$ cat src/rtl/instr_encoder_if.sv
// Request/response bundle between a program source and the RV32I instruction encoder.
// The request side carries decoded fields in; the response side carries encoded words out.
interface instr_encoder_if #(
  parameter int N               = 32,
  parameter int ADDR_W          = 32,
  parameter int ALU_FUNCT_WIDTH = 4,
  parameter int INSTR_REG_WIDTH = 5
);
  logic                       in_valid;
  logic                       in_ready;
  logic [2:0]                 in_class;
  logic [ALU_FUNCT_WIDTH-1:0] in_alu_funct;
  logic [INSTR_REG_WIDTH-1:0] in_rs1;
  logic [INSTR_REG_WIDTH-1:0] in_rs2;
  logic [INSTR_REG_WIDTH-1:0] in_rd;
  logic [N-1:0]               in_immed;
  logic                       in_last;
  logic                       out_valid;
  logic                       out_ready;
  logic [31:0]                out_instr;
  logic [ADDR_W-1:0]          out_addr;

  modport master (
    output in_valid, in_class, in_alu_funct, in_rs1, in_rs2, in_rd, in_immed, in_last,
    input  in_ready,
    output out_ready,
    input  out_valid, out_instr, out_addr
  );

  modport slave (
    input  in_valid, in_class, in_alu_funct, in_rs1, in_rs2, in_rd, in_immed, in_last,
    output in_ready,
    input  out_ready,
    output out_valid, out_instr, out_addr
  );
endinterface

$ cat src/rtl/instr_encoder.sv
// Sequential RV32I encoder: packs decoded fields into instruction words with an
// auto-incrementing byte address, dropping (and flagging) requests no decoder could emit.
module instr_encoder #(
  parameter int N               = 32,
  parameter int ADDR_W          = 32,
  parameter int ALU_FUNCT_WIDTH = 4,
  parameter int INSTR_REG_WIDTH = 5
) (
  input  logic              clk,
  input  logic              rst_n,
  input  logic              start,
  input  logic [ADDR_W-1:0] start_addr,
  instr_encoder_if.slave    bus,
  output logic              done,
  output logic              err,
  output logic [ADDR_W-1:0] err_addr
);

  localparam logic [2:0] CLS_ALU_REG = 3'd0;
  localparam logic [2:0] CLS_ALU_IMM = 3'd1;
  localparam logic [2:0] CLS_LOAD    = 3'd2;
  localparam logic [2:0] CLS_STORE   = 3'd3;

  localparam logic [ALU_FUNCT_WIDTH-1:0] ALU_FUNCT_ADD  = 'd0;
  localparam logic [ALU_FUNCT_WIDTH-1:0] ALU_FUNCT_SUB  = 'd1;
  localparam logic [ALU_FUNCT_WIDTH-1:0] ALU_FUNCT_SLL  = 'd2;
  localparam logic [ALU_FUNCT_WIDTH-1:0] ALU_FUNCT_SLT  = 'd3;
  localparam logic [ALU_FUNCT_WIDTH-1:0] ALU_FUNCT_SLTU = 'd4;
  localparam logic [ALU_FUNCT_WIDTH-1:0] ALU_FUNCT_XOR  = 'd5;
  localparam logic [ALU_FUNCT_WIDTH-1:0] ALU_FUNCT_SRL  = 'd6;
  localparam logic [ALU_FUNCT_WIDTH-1:0] ALU_FUNCT_SRA  = 'd7;
  localparam logic [ALU_FUNCT_WIDTH-1:0] ALU_FUNCT_OR   = 'd8;
  localparam logic [ALU_FUNCT_WIDTH-1:0] ALU_FUNCT_AND  = 'd9;

  localparam logic [6:0] OPCODE_ALU_REG = 7'b0110011;
  localparam logic [6:0] OPCODE_ALU_IMM = 7'b0010011;
  localparam logic [6:0] OPCODE_LOAD    = 7'b0000011;
  localparam logic [6:0] OPCODE_STORE   = 7'b0100011;
  localparam logic [6:0] FUNCT7_BASE    = 7'b0000000;
  localparam logic [6:0] FUNCT7_ALT1    = 7'b0100000;
  localparam logic [2:0] FUNCT3_WORD    = 3'b010;

  typedef enum logic [1:0] {S_IDLE, S_LOAD, S_FLUSH} state_t;

  typedef struct packed {
    logic [2:0]                 cls;
    logic [ALU_FUNCT_WIDTH-1:0] funct;
    logic [INSTR_REG_WIDTH-1:0] rs1;
    logic [INSTR_REG_WIDTH-1:0] rs2;
    logic [INSTR_REG_WIDTH-1:0] rd;
    logic [N-1:0]               imm;
    logic                       last;
  } req_t;

  state_t            state, state_nxt;
  req_t              req;
  logic              in_rdy;
  logic              accept;
  logic              legal;
  logic [31:0]       enc;
  logic [ADDR_W-1:0] addr;
  logic              out_valid_q;
  logic [31:0]       out_instr_q;
  logic [ADDR_W-1:0] out_addr_q;
  logic              err_q;
  logic [ADDR_W-1:0] err_addr_q;

  assign req = '{cls:   bus.in_class,
                 funct: bus.in_alu_funct,
                 rs1:   bus.in_rs1,
                 rs2:   bus.in_rs2,
                 rd:    bus.in_rd,
                 imm:   bus.in_immed,
                 last:  bus.in_last};

  assign accept        = bus.in_valid && in_rdy;
  assign bus.in_ready  = in_rdy;
  assign bus.out_valid = out_valid_q;
  assign bus.out_instr = out_instr_q;
  assign bus.out_addr  = out_addr_q;
  assign err           = err_q;
  assign err_addr      = err_addr_q;

  // ---------------- control FSM ----------------
  always_ff @(posedge clk or negedge rst_n) begin
    if (!rst_n) state <= S_IDLE;
    else        state <= state_nxt;
  end

  always_comb begin
    state_nxt = state;
    in_rdy    = 1'b0;
    done      = 1'b0;
    case (state)
      S_IDLE:  if (start) state_nxt = S_LOAD;
      S_LOAD: begin
        in_rdy = !out_valid_q || bus.out_ready;
        if (bus.in_valid && in_rdy && bus.in_last) state_nxt = S_FLUSH;
      end
      S_FLUSH: begin
        // Output register drained: the program is complete this cycle.
        if (!out_valid_q) begin
          done      = 1'b1;
          state_nxt = S_IDLE;
        end
      end
      default: state_nxt = S_IDLE;
    endcase
  end

  // ---------------- field packing and legality ----------------
  logic [2:0] f3;
  logic [6:0] f7;
  logic       funct_known;
  logic       is_shift;
  logic       imm12_ok;
  logic       shamt_ok;

  always_comb begin
    f3          = 3'b000;
    funct_known = 1'b1;
    case (req.funct)
      ALU_FUNCT_ADD, ALU_FUNCT_SUB: f3 = 3'b000;
      ALU_FUNCT_SLL:                f3 = 3'b001;
      ALU_FUNCT_SLT:                f3 = 3'b010;
      ALU_FUNCT_SLTU:               f3 = 3'b011;
      ALU_FUNCT_XOR:                f3 = 3'b100;
      ALU_FUNCT_SRL, ALU_FUNCT_SRA: f3 = 3'b101;
      ALU_FUNCT_OR:                 f3 = 3'b110;
      ALU_FUNCT_AND:                f3 = 3'b111;
      default:                      funct_known = 1'b0;
    endcase
  end

  assign is_shift = (req.funct == ALU_FUNCT_SLL) || (req.funct == ALU_FUNCT_SRL) ||
                    (req.funct == ALU_FUNCT_SRA);
  assign f7       = ((req.funct == ALU_FUNCT_SUB) || (req.funct == ALU_FUNCT_SRA)) ?
                    FUNCT7_ALT1 : FUNCT7_BASE;
  // A 12-bit signed immediate fits when every bit from 11 upward equals the sign.
  assign imm12_ok = (&req.imm[N-1:11]) || !(|req.imm[N-1:11]);
  assign shamt_ok = !(|req.imm[N-1:5]);

  always_comb begin
    enc   = 32'd0;
    legal = 1'b0;
    case (req.cls)
      CLS_ALU_REG: begin
        legal = funct_known;
        enc   = {f7, req.rs2, req.rs1, f3, req.rd, OPCODE_ALU_REG};
      end
      CLS_ALU_IMM: begin
        legal = funct_known && (req.funct != ALU_FUNCT_SUB) &&
                (is_shift ? shamt_ok : imm12_ok);
        if (is_shift) enc = {f7, req.imm[4:0], req.rs1, f3, req.rd, OPCODE_ALU_IMM};
        else          enc = {req.imm[11:0], req.rs1, f3, req.rd, OPCODE_ALU_IMM};
      end
      CLS_LOAD: begin
        legal = imm12_ok;
        enc   = {req.imm[11:0], req.rs1, FUNCT3_WORD, req.rd, OPCODE_LOAD};
      end
      CLS_STORE: begin
        legal = imm12_ok;
        enc   = {req.imm[11:5], req.rs2, req.rs1, FUNCT3_WORD, req.imm[4:0], OPCODE_STORE};
      end
      default: legal = 1'b0;
    endcase
  end

  // ---------------- address, output register, error capture ----------------
  always_ff @(posedge clk or negedge rst_n) begin
    if (!rst_n) begin
      addr        <= '0;
      out_valid_q <= 1'b0;
      out_instr_q <= '0;
      out_addr_q  <= '0;
      err_q       <= 1'b0;
      err_addr_q  <= '0;
    end else begin
      if (state == S_IDLE && start) begin
        addr  <= start_addr;
        err_q <= 1'b0;
      end
      // Accept implies the current word is absent or leaving, so reload with no bubble.
      if (accept && legal) begin
        out_valid_q <= 1'b1;
        out_instr_q <= enc;
        out_addr_q  <= addr;
        addr        <= addr + ADDR_W'(4);
      end else if (bus.out_ready) begin
        out_valid_q <= 1'b0;
      end
      if (accept && !legal) begin
        err_q <= 1'b1;
        if (!err_q) err_addr_q <= addr;
      end
    end
  end

endmodule
$ cat src/flat_wrapper.sv
// flat-port wrapper written by rule: the top's interface ports become plain ports
module instr_encoder_flat 
#(
  parameter int N               = 32,
  parameter int ADDR_W          = 32,
  parameter int ALU_FUNCT_WIDTH = 4,
  parameter int INSTR_REG_WIDTH = 5
)
  (clk, rst_n, start, start_addr, done, err, err_addr, bus_in_valid, bus_in_class, bus_in_alu_funct, bus_in_rs1, bus_in_rs2, bus_in_rd, bus_in_immed, bus_in_last, bus_in_ready, bus_out_ready, bus_out_valid, bus_out_instr, bus_out_addr);
  instr_encoder_if #(.N(N), .ADDR_W(ADDR_W), .ALU_FUNCT_WIDTH(ALU_FUNCT_WIDTH), .INSTR_REG_WIDTH(INSTR_REG_WIDTH)) bus_i ();
  input  logic clk;
  input  logic rst_n;
  input  logic start;
  input  logic [ADDR_W-1:0] start_addr;
  output logic done;
  output logic err;
  output logic [ADDR_W-1:0] err_addr;
  input wire logic [$bits(bus_i.in_valid)-1:0] bus_in_valid;
  input wire logic [$bits(bus_i.in_class)-1:0] bus_in_class;
  input wire logic [$bits(bus_i.in_alu_funct)-1:0] bus_in_alu_funct;
  input wire logic [$bits(bus_i.in_rs1)-1:0] bus_in_rs1;
  input wire logic [$bits(bus_i.in_rs2)-1:0] bus_in_rs2;
  input wire logic [$bits(bus_i.in_rd)-1:0] bus_in_rd;
  input wire logic [$bits(bus_i.in_immed)-1:0] bus_in_immed;
  input wire logic [$bits(bus_i.in_last)-1:0] bus_in_last;
  output wire logic [$bits(bus_i.in_ready)-1:0] bus_in_ready;
  input wire logic [$bits(bus_i.out_ready)-1:0] bus_out_ready;
  output wire logic [$bits(bus_i.out_valid)-1:0] bus_out_valid;
  output wire logic [$bits(bus_i.out_instr)-1:0] bus_out_instr;
  output wire logic [$bits(bus_i.out_addr)-1:0] bus_out_addr;
  assign bus_i.in_valid = bus_in_valid;
  assign bus_i.in_class = bus_in_class;
  assign bus_i.in_alu_funct = bus_in_alu_funct;
  assign bus_i.in_rs1 = bus_in_rs1;
  assign bus_i.in_rs2 = bus_in_rs2;
  assign bus_i.in_rd = bus_in_rd;
  assign bus_i.in_immed = bus_in_immed;
  assign bus_i.in_last = bus_in_last;
  assign bus_in_ready = bus_i.in_ready;
  assign bus_i.out_ready = bus_out_ready;
  assign bus_out_valid = bus_i.out_valid;
  assign bus_out_instr = bus_i.out_instr;
  assign bus_out_addr = bus_i.out_addr;
  instr_encoder #(.N(N), .ADDR_W(ADDR_W), .ALU_FUNCT_WIDTH(ALU_FUNCT_WIDTH), .INSTR_REG_WIDTH(INSTR_REG_WIDTH)) u_core (.clk(clk), .rst_n(rst_n), .start(start), .start_addr(start_addr), .bus(bus_i), .done(done), .err(err), .err_addr(err_addr));
endmodule
$ cat config.mk
export PLATFORM = asap7
export DESIGN_NAME = instr_encoder_flat
export DESIGN_NICKNAME = d
export VERILOG_FILES = /design/src/rtl/instr_encoder_if.sv /design/src/rtl/instr_encoder.sv /design/src/flat_wrapper.sv
export SDC_FILE = /design/constraint.sdc
export NUM_CORES = 1
export LEC_CHECK = 0
export BUFFER_PORTS_ARGS = -buffer_cell BUFx2_ASAP7_75t_R
export CORE_MARGIN = 1.2
export CORE_UTILIZATION = 55
export CORNER = BC
export DETAILED_ROUTE_END_ITERATION = 12
export GPL_TIMING_DRIVEN = 1
export PLACE_DENSITY_LB_ADDON = 0.08
export SLEW_MARGIN = 30
export SYNTH_ARGS = -nofsm -noshare
export SYNTH_HDL_FRONTEND = slang
export SYNTH_SLANG_ARGS = --single-unit
$ cat constraint.sdc
# times in ps, capacitances in fF
create_clock -name clk -period 355 [get_ports clk]
set_input_delay 88.75 -clock clk [delete_from_list [all_inputs] [get_ports clk]]
set_output_delay 88.75 -clock clk [all_outputs]
set_load 1 [all_outputs]
Word level (Yosys, flattened, before mapping)
Cells that the tools add are included.
{ "totals": {"memories": 0, "regBits": 132, "rom_bits": 0, "mem_bits_rw": 0, "elab_cells": 78, "input_bits": 92, "latch_bits": 0} }
{ "classes": {"n_lt_le_gt_ge": 0, "n_bitwise": 1, "n_eq_ne": 18, "n_div": 0, "mux": 20, "n_mul": 0, "add_sub_neg": 1, "shifts": 0, "n_reduce_logical": 31} }
{ "op_table": {"columns": ["operator", "n"], "rows": [
  ["32-bit case mux with 4 select lines", 1],
  ["32-bit two-way mux", 3],
  ["32-bit by 3-bit adder with 32-bit output (second input constant)", 1],
  ["27-bit OR reduction", 1],
  ["3-bit case mux with 7 select lines", 1],
  ["21-bit AND reduction", 1],
  ["21-bit OR reduction", 1],
  ["4-bit by 3-bit equality test with 1-bit output (second input constant)", 4],
  ["10-bit OR reduction", 1],
  ["1-bit two-way mux", 9],
  ["4-bit by 2-bit equality test with 1-bit output (second input constant)", 2],
  ["4-bit equality test (second input constant)", 2],
  ["1-bit logical AND", 8],
  ["3-bit by 2-bit equality test with 1-bit output (second input constant)", 2],
  ["2-bit two-way mux", 3],
  ["6-bit two-way mux", 1],
  ["2-bit case mux with 3 select lines", 1],
  ["2-bit nonzero test", 3],
  ["1-bit logical OR", 5],
  ["4-bit by 1-bit equality test with 1-bit output (second input constant)", 1],
  ["1-bit zero test", 4],
  ["4-bit zero test", 1],
  ["2-bit inequality test (second input constant)", 2],
  ["4-bit by 1-bit inequality test with 1-bit output (second input constant)", 1],
  ["11 further kinds", 12]
]} }

Logic depth before layout (Yosys ltp)
Gate-level depths: netlist of run 1.
{ "logic_depth": {"ltp_word": 9, "depth_mapped": 10, "depth_no_buf": 7} }

Worst setup path before layout of run 1
Ideal clock, no wire load.
{ "synth_path": {"path_type": "in2reg", "startpoint": "input bus_in_immed[13]", "endpoint": "register u_core.err_addr_q[9] (netlist: u_core.err_addr[9])", "setup_slack_ps": 50.1, "setup_ps": 14.7, "t_required_ps": 340.3, "path_stages": 9, "arrival_ps": 290.2, "cell_sequence": "OR4x1 OR5x1 OR3x1 OA21x2 OA211x2 BUFx2 BUFx2 NAND2x1 OA21x2"} }
{ "synth_between": {"elab_chain_len": 9} }
{ "synth_lines": {"columns": ["element", "line_no", "rtl"], "rows": [
  ["from (decl)", "flat_wrapper.sv:24", "input wire logic [$bits(bus_i.in_immed)-1:0] bus_in_immed;"],
  ["21-bit OR reduction", "instr_encoder.sv:140", "assign imm12_ok = (&req.imm[N-1:11]) || !(|req.imm[N-1:11]);"],
  ["1-bit zero test", "instr_encoder.sv:140", null],
  ["1-bit logical OR", "instr_encoder.sv:140", null],
  ["1-bit two-way mux", "instr_encoder.sv:153", "(is_shift ? shamt_ok : imm12_ok);"],
  ["1-bit logical AND", "instr_encoder.sv:152", "legal = funct_known && (req.funct != ALU_FUNCT_SUB) &&"],
  ["1-bit case mux with 3 select lines *", "instr_encoder.sv:146", "case (req.cls)"],
  ["1-bit zero test *", "instr_encoder.sv:192", "if (accept && !legal) begin"],
  ["1-bit logical AND *", "instr_encoder.sv:192", null],
  ["2-bit AND reduction (no source line) *", null, null],
  ["to (signal assigned)", "instr_encoder.sv:194", "if (!err_q) err_addr_q <= addr;"],
  ["to (decl)", "instr_encoder.sv:66", "logic [ADDR_W-1:0] err_addr_q;"]
]} }
Mark *: on every way between the ends. The rest lies on a longest branch, timed or not.
A chain may end at the register's enable or synchronous reset.

Worst setup path in the final report of run 1
{ "layout_path": {"startpoint": "register u_core.addr[5]", "endpoint": "register u_core.addr[31]"} }
{ "layout_between": {"elab_chain_len": 2} }
{ "layout_lines": {"columns": ["element", "line_no", "rtl"], "rows": [
  ["from (decl)", "instr_encoder.sv:61", "logic [ADDR_W-1:0] addr;"],
  ["from (signal assigned)", "instr_encoder.sv:180", "addr <= start_addr;"],
  ["from (signal assigned)", "instr_encoder.sv:188", "addr <= addr + ADDR_W'(4);"],
  ["32-bit by 3-bit adder with 32-bit output", "instr_encoder.sv:188", null],
  ["32-bit two-way mux", "instr_encoder.sv:184", "if (accept && legal) begin"]
]} }
No other way between the ends.

==> results of run 1 <==
[final cells by class]
type | count | area share [%]
Multi-Input combinational cell | 380 | 31.4
Clock inverter | 11 | 1.24
Clock buffer | 21 | 3.48
Sequential cell | 128 | 39.3
Inverter | 142 | 5.03
Tap cell | 96 | 2.26
Timing Repair Buffer | 206 | 12.7
Tie cell | 131 | 4.64
[Yosys cell counts, types with 4 or more instances]
library cell  number
OA21x2            76
OR4x1             16
INVx1            142
NOR2x1             6
AO222x2            4
DFFASRHQNx1      128
AO32x1            11
AND4x1             7
AO21x1            74
NAND2x1           52
OR2x2             10
AO221x1           13
AOI21x1           14
AND2x2             6
OAI22x1            5
AND3x1            29
OA211x2           12
OR3x1             16
BUFx2             38
[worst paths after layout]
kind	end	slack, ps
worst max-delay path	u_core.addr[31]$_DFFE_PN0P_	48
min in group asynchronous	u_core.bus.out_addr[0]$_DFFE_PN0P_	40
worst min register to register	u_core.bus.out_addr[10]$_DFFE_PN0P_	40
worst max register to register	u_core.addr[31]$_DFFE_PN0P_	48
max in group asynchronous	u_core.addr[3]$_DFFE_PN0P_	230
worst min-delay path	u_core.bus.out_valid$_DFFE_PN0P_	34
[power by group through the flow]
| stage | Combinational [µW] | Sequential [µW] | Clock [µW] |
|---|---|---|---|
| floorplan | 681 | 975 | 0 |
| global placement | 938 | 999 | 0 |
| detailed placement | 946 | 1000 | 0 |
| CTS | 949 | 991 | 618 |
| global route | 995 | 1000 | 637 |
| finish | 942 | 991 | 618 |
[metrics by stage]
stage / total power, µW / instances / worst slack, ps / util [%]
3_3_place_gp: 1940 / 1083 / 29.3 / 68.7
6_report: 2550 / 1115 / 47.6 / 72.1
2_1_floorplan: 1660 / 824 / 50.1 / -
4_1_cts: 2560 / 1115 / 47.4 / 72.1
5_1_grt: 2640 / 1115 / 40.5 / 72.1
3_5_place_dp: 1950 / 1083 / 27.1 / 68.7
[critical path: cells and delay by family, from the launching register on]
kind	cells	cell delay (ps)
and+or+nand+nor	5	198
DFF	1	59
AOI/OAI and AO/OA	2	43
[sequential cells by signal (all words and copies together) (netlist names)]
signal / flops
u_core.bus.out_valid: 1
u_core.state: 2
u_core.bus.out_addr: 32
u_core.err_addr: 32
u_core.bus.out_instr: 28
u_core.err: 1
u_core.addr: 32
[routing by layer]
| layer | global-route usage [%] | vias to the layer above | wire (µm) |
|---|---|---|---|
| M5 | 3.48 | 0 | 95 |
| M2 | 23.9 | 4094 | 750 |
| M3 | 20.1 | 593 | 986 |
| M1 | - | 2831 | - |
| M4 | 5.86 | 109 | 344 |
| M6 | 0 | 0 | 0 |
| M7 | 0 | - | 0 |
[cell families after synthesis]
kind of cell | Yosys count | synth area share, %
xor gates and xnor gates | 2 | 0.331
and+or+nand+nor | 156 | 15.0
DFF | 128 | 50.1
other | 2 | 0.0902
adders and majority gates | 1 | 0.135
AOI/OAI and AO/OA | 221 | 24.6
buffers and inverters | 185 | 9.84
==> flow_summary.yaml, run 1 <==
yosys:
  ys_ff_latch: 128
  synth_top_cell_by_area: "DFFASRHQNx1"
  synth.avg_cell_area_um2: 0.139
  synth_cell_type_count: 40
  synth_cells: 695
  synth-async-reset-ratio_pct: 100
  yosysTopAreaCellShare_pct: 50.1
  yosys_warnings: 1
  synth_top_flop_cell: "DFFASRHQNx1"
  synth_area_leaders: "DFFASRHQNx1 50%, OA21x2 8.0%, AO21x1 6.7%"
  synth-seq-area-share_pct: 50.1
  syn_area_um2: 96.9
die:
  die_area_um2: 246
  core_um2: 171
  die_h_um: 15.7
  die-width_um: 15.7
  rows: 48
  num_io_pins: 192
  initial_core_util_pct: 56.5
setup_path:
  reg2reg_depth: 7
  cp_max_fo: 9
  crit_type: "register to register"
  max_stage_delay_ps: 59
  crit_start: "u_core.addr[5]$_DFFE_PN0P_"
  r2r-start: "u_core.addr[5]$_DFFE_PN0P_"
  crit_arrival_ps: 364
  crit_chain: "OR5x1 > OR5x1 > OR4x2 > OR3x2 > OR2x2 > AO21x1 > AO222x2"
  crit_path_end_kind: "register"
  startpoint_type: "register"
  cpMostUsedCell: "OR5x1"
  cp_slowest_cell: "DFFASRHQNx1"
  worstPathRequired_ps: 412
global_route:
  grt_overflow_total: 0
  grt.total_usage_pct: 10.8
  grt_start_max_net_pins: 57
  grt_pass1_vias: 7009
  grt_pass1_wl_mm: 3.44
clock_network:
  cts_tree: "done"
  clkSlewWorstSetupHoldPaths_ps: 12
  cts_resized: 0
  cts_buffers: 17
  clk_path_buf_depth: 2
  worstSkewPairLatency_ps: 62
  clkSinkCount: 128
  htree_levels: 4
  cts_hold_buf: 0
  cts_setup_buffers: 0
  root_buffer: "BUFx4"
timing:
  min_period_ps: 307
  min_period_over_period_pct: 86.6
  setup_tns_ps: 0
  setup_viol: 0
  hold_slack_ps: 33.9
  hold_violations: 0
  rsz0062_at_grt: "false"
  max_freq_mhz: 3250
  skew_ps: 3.82
  drv_slew: 0
  maxSlewHeadroom_pct: 47.2
  worst_pin_slew_ps: 169
pwr:
  p_clk_share_pct: 24.2
  ir_drop_uv: 5630
  p_seq_share_pct: 38.8
  comb_power_share_pct: 36.9
  power.switching_uw: 848
  p_per_area_nw_per_um2: 20600
  power.leakage_uw: 0.0604
  p_int_uw: 1700
  sw_frac_of_total_pct: 33.2
layout:
  drive_gt1_share_pct: 35.3
  diodes: 0
  area_growth_pct: 27.5
  seqCellArea_um2: 48.5
  stdcell_area_um2: 124
  layout_commonest_cell: "BUFx2"
  final_cell_mix: "187 x BUFx2, 142 x INVx1, 128 x DFFASRHQNx1, 128 x TIEHIx1, 76 x OA21x2"
  final_nets: 1098
  multi_input_area_um2: 38.9
  fillers: 978
placement:
  portBuffers: 188
  place_hpwl_mm: 1.66
  dpl_cell_area_um2: 118
  place_congestion: 0.579
route:
  vias: 7627
  wl_per_cell_um: 1.95
  post_drt_via_cell_ratio: 6.84
  first_iter_violations: 210
  ant_nets: 0
  drt_pass1_iterations: 4
  route.detailed.drc: 0
  wl_mm: 2.18
min_path:
  min_from: "bus_out_ready"
  worstHoldPathCells: 2
  hold_path_class: "primary input to register"
flow_run:
  drv_cap: 0
run_status:
  status: "finished clean"
No activity file was read; power rests on OpenSTA's default activity.
==> run 2, diff against run 1 <==
--- a/config.mk
+++ b/config.mk
@@ -5,13 +5,16 @@
 export SDC_FILE = /design/constraint.sdc
 export NUM_CORES = 1
 export LEC_CHECK = 0
+export ABC_AREA = 1
 export BUFFER_PORTS_ARGS = -buffer_cell BUFx2_ASAP7_75t_R
 export CORE_MARGIN = 1.2
-export CORE_UTILIZATION = 55
+export CORE_UTILIZATION = 57
 export CORNER = BC
 export DETAILED_ROUTE_END_ITERATION = 12
 export GPL_TIMING_DRIVEN = 1
 export PLACE_DENSITY_LB_ADDON = 0.08
+export REMOVE_ABC_BUFFERS = 1
+export SKIP_LAST_GASP = 1
 export SLEW_MARGIN = 30
 export SYNTH_ARGS = -nofsm -noshare
 export SYNTH_HDL_FRONTEND = slang
==> run 2 against run 1 <==
Effect of this change:
- clock power down 3%
- non-clock buffer count up 4
- first-iteration DRC count down 25%
- clock skew down 0.24 ps
==> flow_summary.yaml, run 2 <==
run_status:
  status: "finished clean"
clock_network:
  cts_setup_buffers: 0
  htree_levels: 4
  clkSlewWorstSetupHoldPaths_ps: 12
  cts_buffers: 17
  cts_resized: 0
  cts_hold_buf: 0
  worstSkewPairLatency_ps: 62
  cts_tree: "done"
  root_buffer: "BUFx4"
  clk_path_buf_depth: 2
  clkSinkCount: 128
flow_run:
  drv_cap: 0
timing:
  hold_violations: 0
  min_period_over_period_pct: 75.3
  worst_pin_slew_ps: 129
  maxSlewHeadroom_pct: 59.7
  min_period_ps: 267
  setup_viol: 0
  fin_ws_ps: 87.5
  skew_ps: 3.59
  drv_slew: 0
  max_freq_mhz: 3740
  rsz0062_at_grt: "false"
die:
  die_area_um2: 287
  core_um2: 207
  die_h_um: 16.9
  die-width_um: 16.9
  initial_core_util_pct: 58.2
  num_io_pins: 192
  rows: 53
pwr:
  p_seq_share_pct: 34.8
  power.leakage_uw: 0.0746
  comb_power_share_pct: 44.6
  finalPower_uw: 2900
  p_clk_share_pct: 20.6
  ir_drop_uv: 5350
  p_per_area_nw_per_um2: 19800
  sw_frac_of_total_pct: 40.5
  p_int_uw: 1730
  power.switching_uw: 1170
layout:
  final_cell_mix: "187 x BUFx2, 146 x INVx1, 128 x DFFASRHQNx1, 128 x TIEHIx1, 122 x NAND2x1"
  final_nets: 1292
  diodes: 0
  layout_commonest_cell: "BUFx2"
  stdcell_area_um2: 146
  fillers: 1157
  area_growth_pct: 21.4
  drive_gt1_share_pct: 27.1
placement:
  place_hpwl_mm: 1.84
  dpl_cell_area_um2: 141
  place_ws_ps: 37.1
  portBuffers: 188
  place_congestion: 0.544
yosys:
  synth_fa_ha_area_share_pct: 0.109
  synth-compound-area-share_pct: 16.0
  synth_cells: 892
  yosysMostFrequentCell: "INVx1"
  ys_ff_latch: 128
  synth_top_cell_by_area: "DFFASRHQNx1"
  synth_cell_type_count: 36
  synth.avg_cell_area_um2: 0.135
  synth-async-reset-ratio_pct: 100
  syn_area_um2: 120
  yosysTopAreaCellShare_pct: 40.3
  yosys_warnings: 1
  synth-xor-area-share_pct: 2.67
  synth-seq-area-share_pct: 40.3
  synth_top_flop_cell: "DFFASRHQNx1"
  synth_area_leaders: "DFFASRHQNx1 40%, NAND3x1 8.9%, NAND2x1 8.9%"
  yosys.area_share.simple_pct: 31.4
  synth_comb_area_leader: "simple AND/OR/NAND/NOR gates"
  synth_common_cells: "147 x INVx1, 128 x DFFASRHQNx1, 122 x NAND2x1"
setup_path:
  r2r-start: "u_core.addr[2]$_DFFE_PN0P_"
  max_stage_delay_ps: 57
  reg2reg_depth: 9
  crit_arrival_ps: 313
  crit_type: "register to register"
  crit_chain: "NOR2x2 > NAND2x1 > NOR2x2 > NAND3x1 > NOR2x1 > AND2x2 > XOR2x2 > NOR2x1 > OAI21x1"
  worstPathRequired_ps: 401
  crit_family: "simple AND/OR/NAND/NOR gates"
  cp_max_fo: 5
  crit_path_end_kind: "register"
  worstReg2RegEnd: "u_core.addr[27]$_DFFE_PN0P_"
  r2r_setup_slack_ps: 88
  cp_slowest_cell: "DFFASRHQNx1"
  crit_buf_inv: 0
  startpoint_type: "register"
min_path:
  hold_path_class: "primary input to async pin"
global_route:
  grt.total_usage_pct: 10.6
  grt_overflow_total: 0
  grt_pass1_vias: 8137
  grt_pass1_wl_mm: 3.92
  grt_start_max_net_pins: 57
route:
  first_iter_violations: 158
  route.detailed.drc: 0
  post_drt_via_cell_ratio: 6.40
  wl_mm: 2.43
  drt_pass1_iterations: 4
  vias: 8442
  ant_nets: 0
  wl_per_cell_um: 1.84
[run 2: cell types whose count changed after synthesis, moves of 15 or more]
cell / change
OAI21x1: +68
NOR2x1: +95
OR4x1: -15
OR3x1: -15
NAND3x1: +66
OA21x2: -66
NAND2x1: +70
AO21x1: -21
AND2x2: +30
XOR2x2: +18
[run 2: cell families (layout without fill, tap and decap cells)]
kind of cell             count (synthesis)  after routing
AO/OA/AOI/OAI                          177            177
AND/OR/NAND/NOR                        364            364
buffers and inverters                  200            392
flip-flops                             128            128
adder cells (fa/ha/maj)                  1              1
XOR/XNOR                                20             20
other                                    2            131
[run 2: metal layers]
metal / GRT usage [%] / vias to the layer above / routed length [µm]
M3: 21.0 / 547 / 1180
M6: 0 / 0 / 0
M1: - / 3264 / -
M7: 0 / - / 0
M5: 3.20 / 0 / 97
M4: 4.51 / 110 / 299
M2: 23.5 / 4521 / 850
[run 2: worst reg2reg max path: stages (launching register included)]
cell,delay [ps]
DFFASRHQNx1,57
NOR2x2,19
NAND2x1,28
NOR2x2,20
NAND3x1,30
NOR2x1,28
AND2x2,26
XOR2x2,25
NOR2x1,8
OAI21x1,11
[run 2: worst max-delay path by stage]
| stage | startpoint | to | cells past startpoint |
|---|---|---|---|
| after floorplan | bus_in_class[1] | u_core.addr[2]$_DFFE_PN0P_ | 10 |
| after global placement | bus_in_alu_funct[2] | u_core.addr[19]$_DFFE_PN0P_ | 12 |
| after detailed placement | bus_in_alu_funct[2] | u_core.addr[19]$_DFFE_PN0P_ | 12 |
| after CTS | u_core.addr[2]$_DFFE_PN0P_ | u_core.addr[27]$_DFFE_PN0P_ | 9 |
| after global routing | u_core.addr[3]$_DFFE_PN0P_ | u_core.addr[27]$_DFFE_PN0P_ | 9 |
| final | u_core.addr[2]$_DFFE_PN0P_ | u_core.addr[27]$_DFFE_PN0P_ | 9 |
[run 2: per-stage QoR]
stage                     hold WS, ps  instances  utilization, %  setup TNS [ps]
after global placement           37.7       1287            67.9               0
after detailed placement         37.9       1287            67.9               0
after floorplan                  36.0        971               -          -30390
after CTS                        36.8       1319            70.6               0
final                            31.3       1319            70.6               0
after global routing             32.9       1319            70.6               0
[run 2: final cells by class]
cell class	count	area, µm²	share of cell area [%]
clock inverter	12	1.53	1.05
tie	131	5.73	3.92
sequential	128	48.5	33.2
clock buffer	20	4.07	2.78
multi-input combinational	562	60.4	41.3
timing repair buffer	210	16.3	11.1
tap	106	3.09	2.11
inverter	150	6.63	4.53
[run 2: power by group through the flow]
stage / combinational [µW] / sequential (µW) / clock [µW]
floorplan: 954 / 1030 / 0
global placement: 1290 / 1020 / 0
detailed placement: 1300 / 1020 / 0
CTS: 1310 / 1010 / 602
global route: 1360 / 1020 / 622
finish: 1290 / 1010 / 599
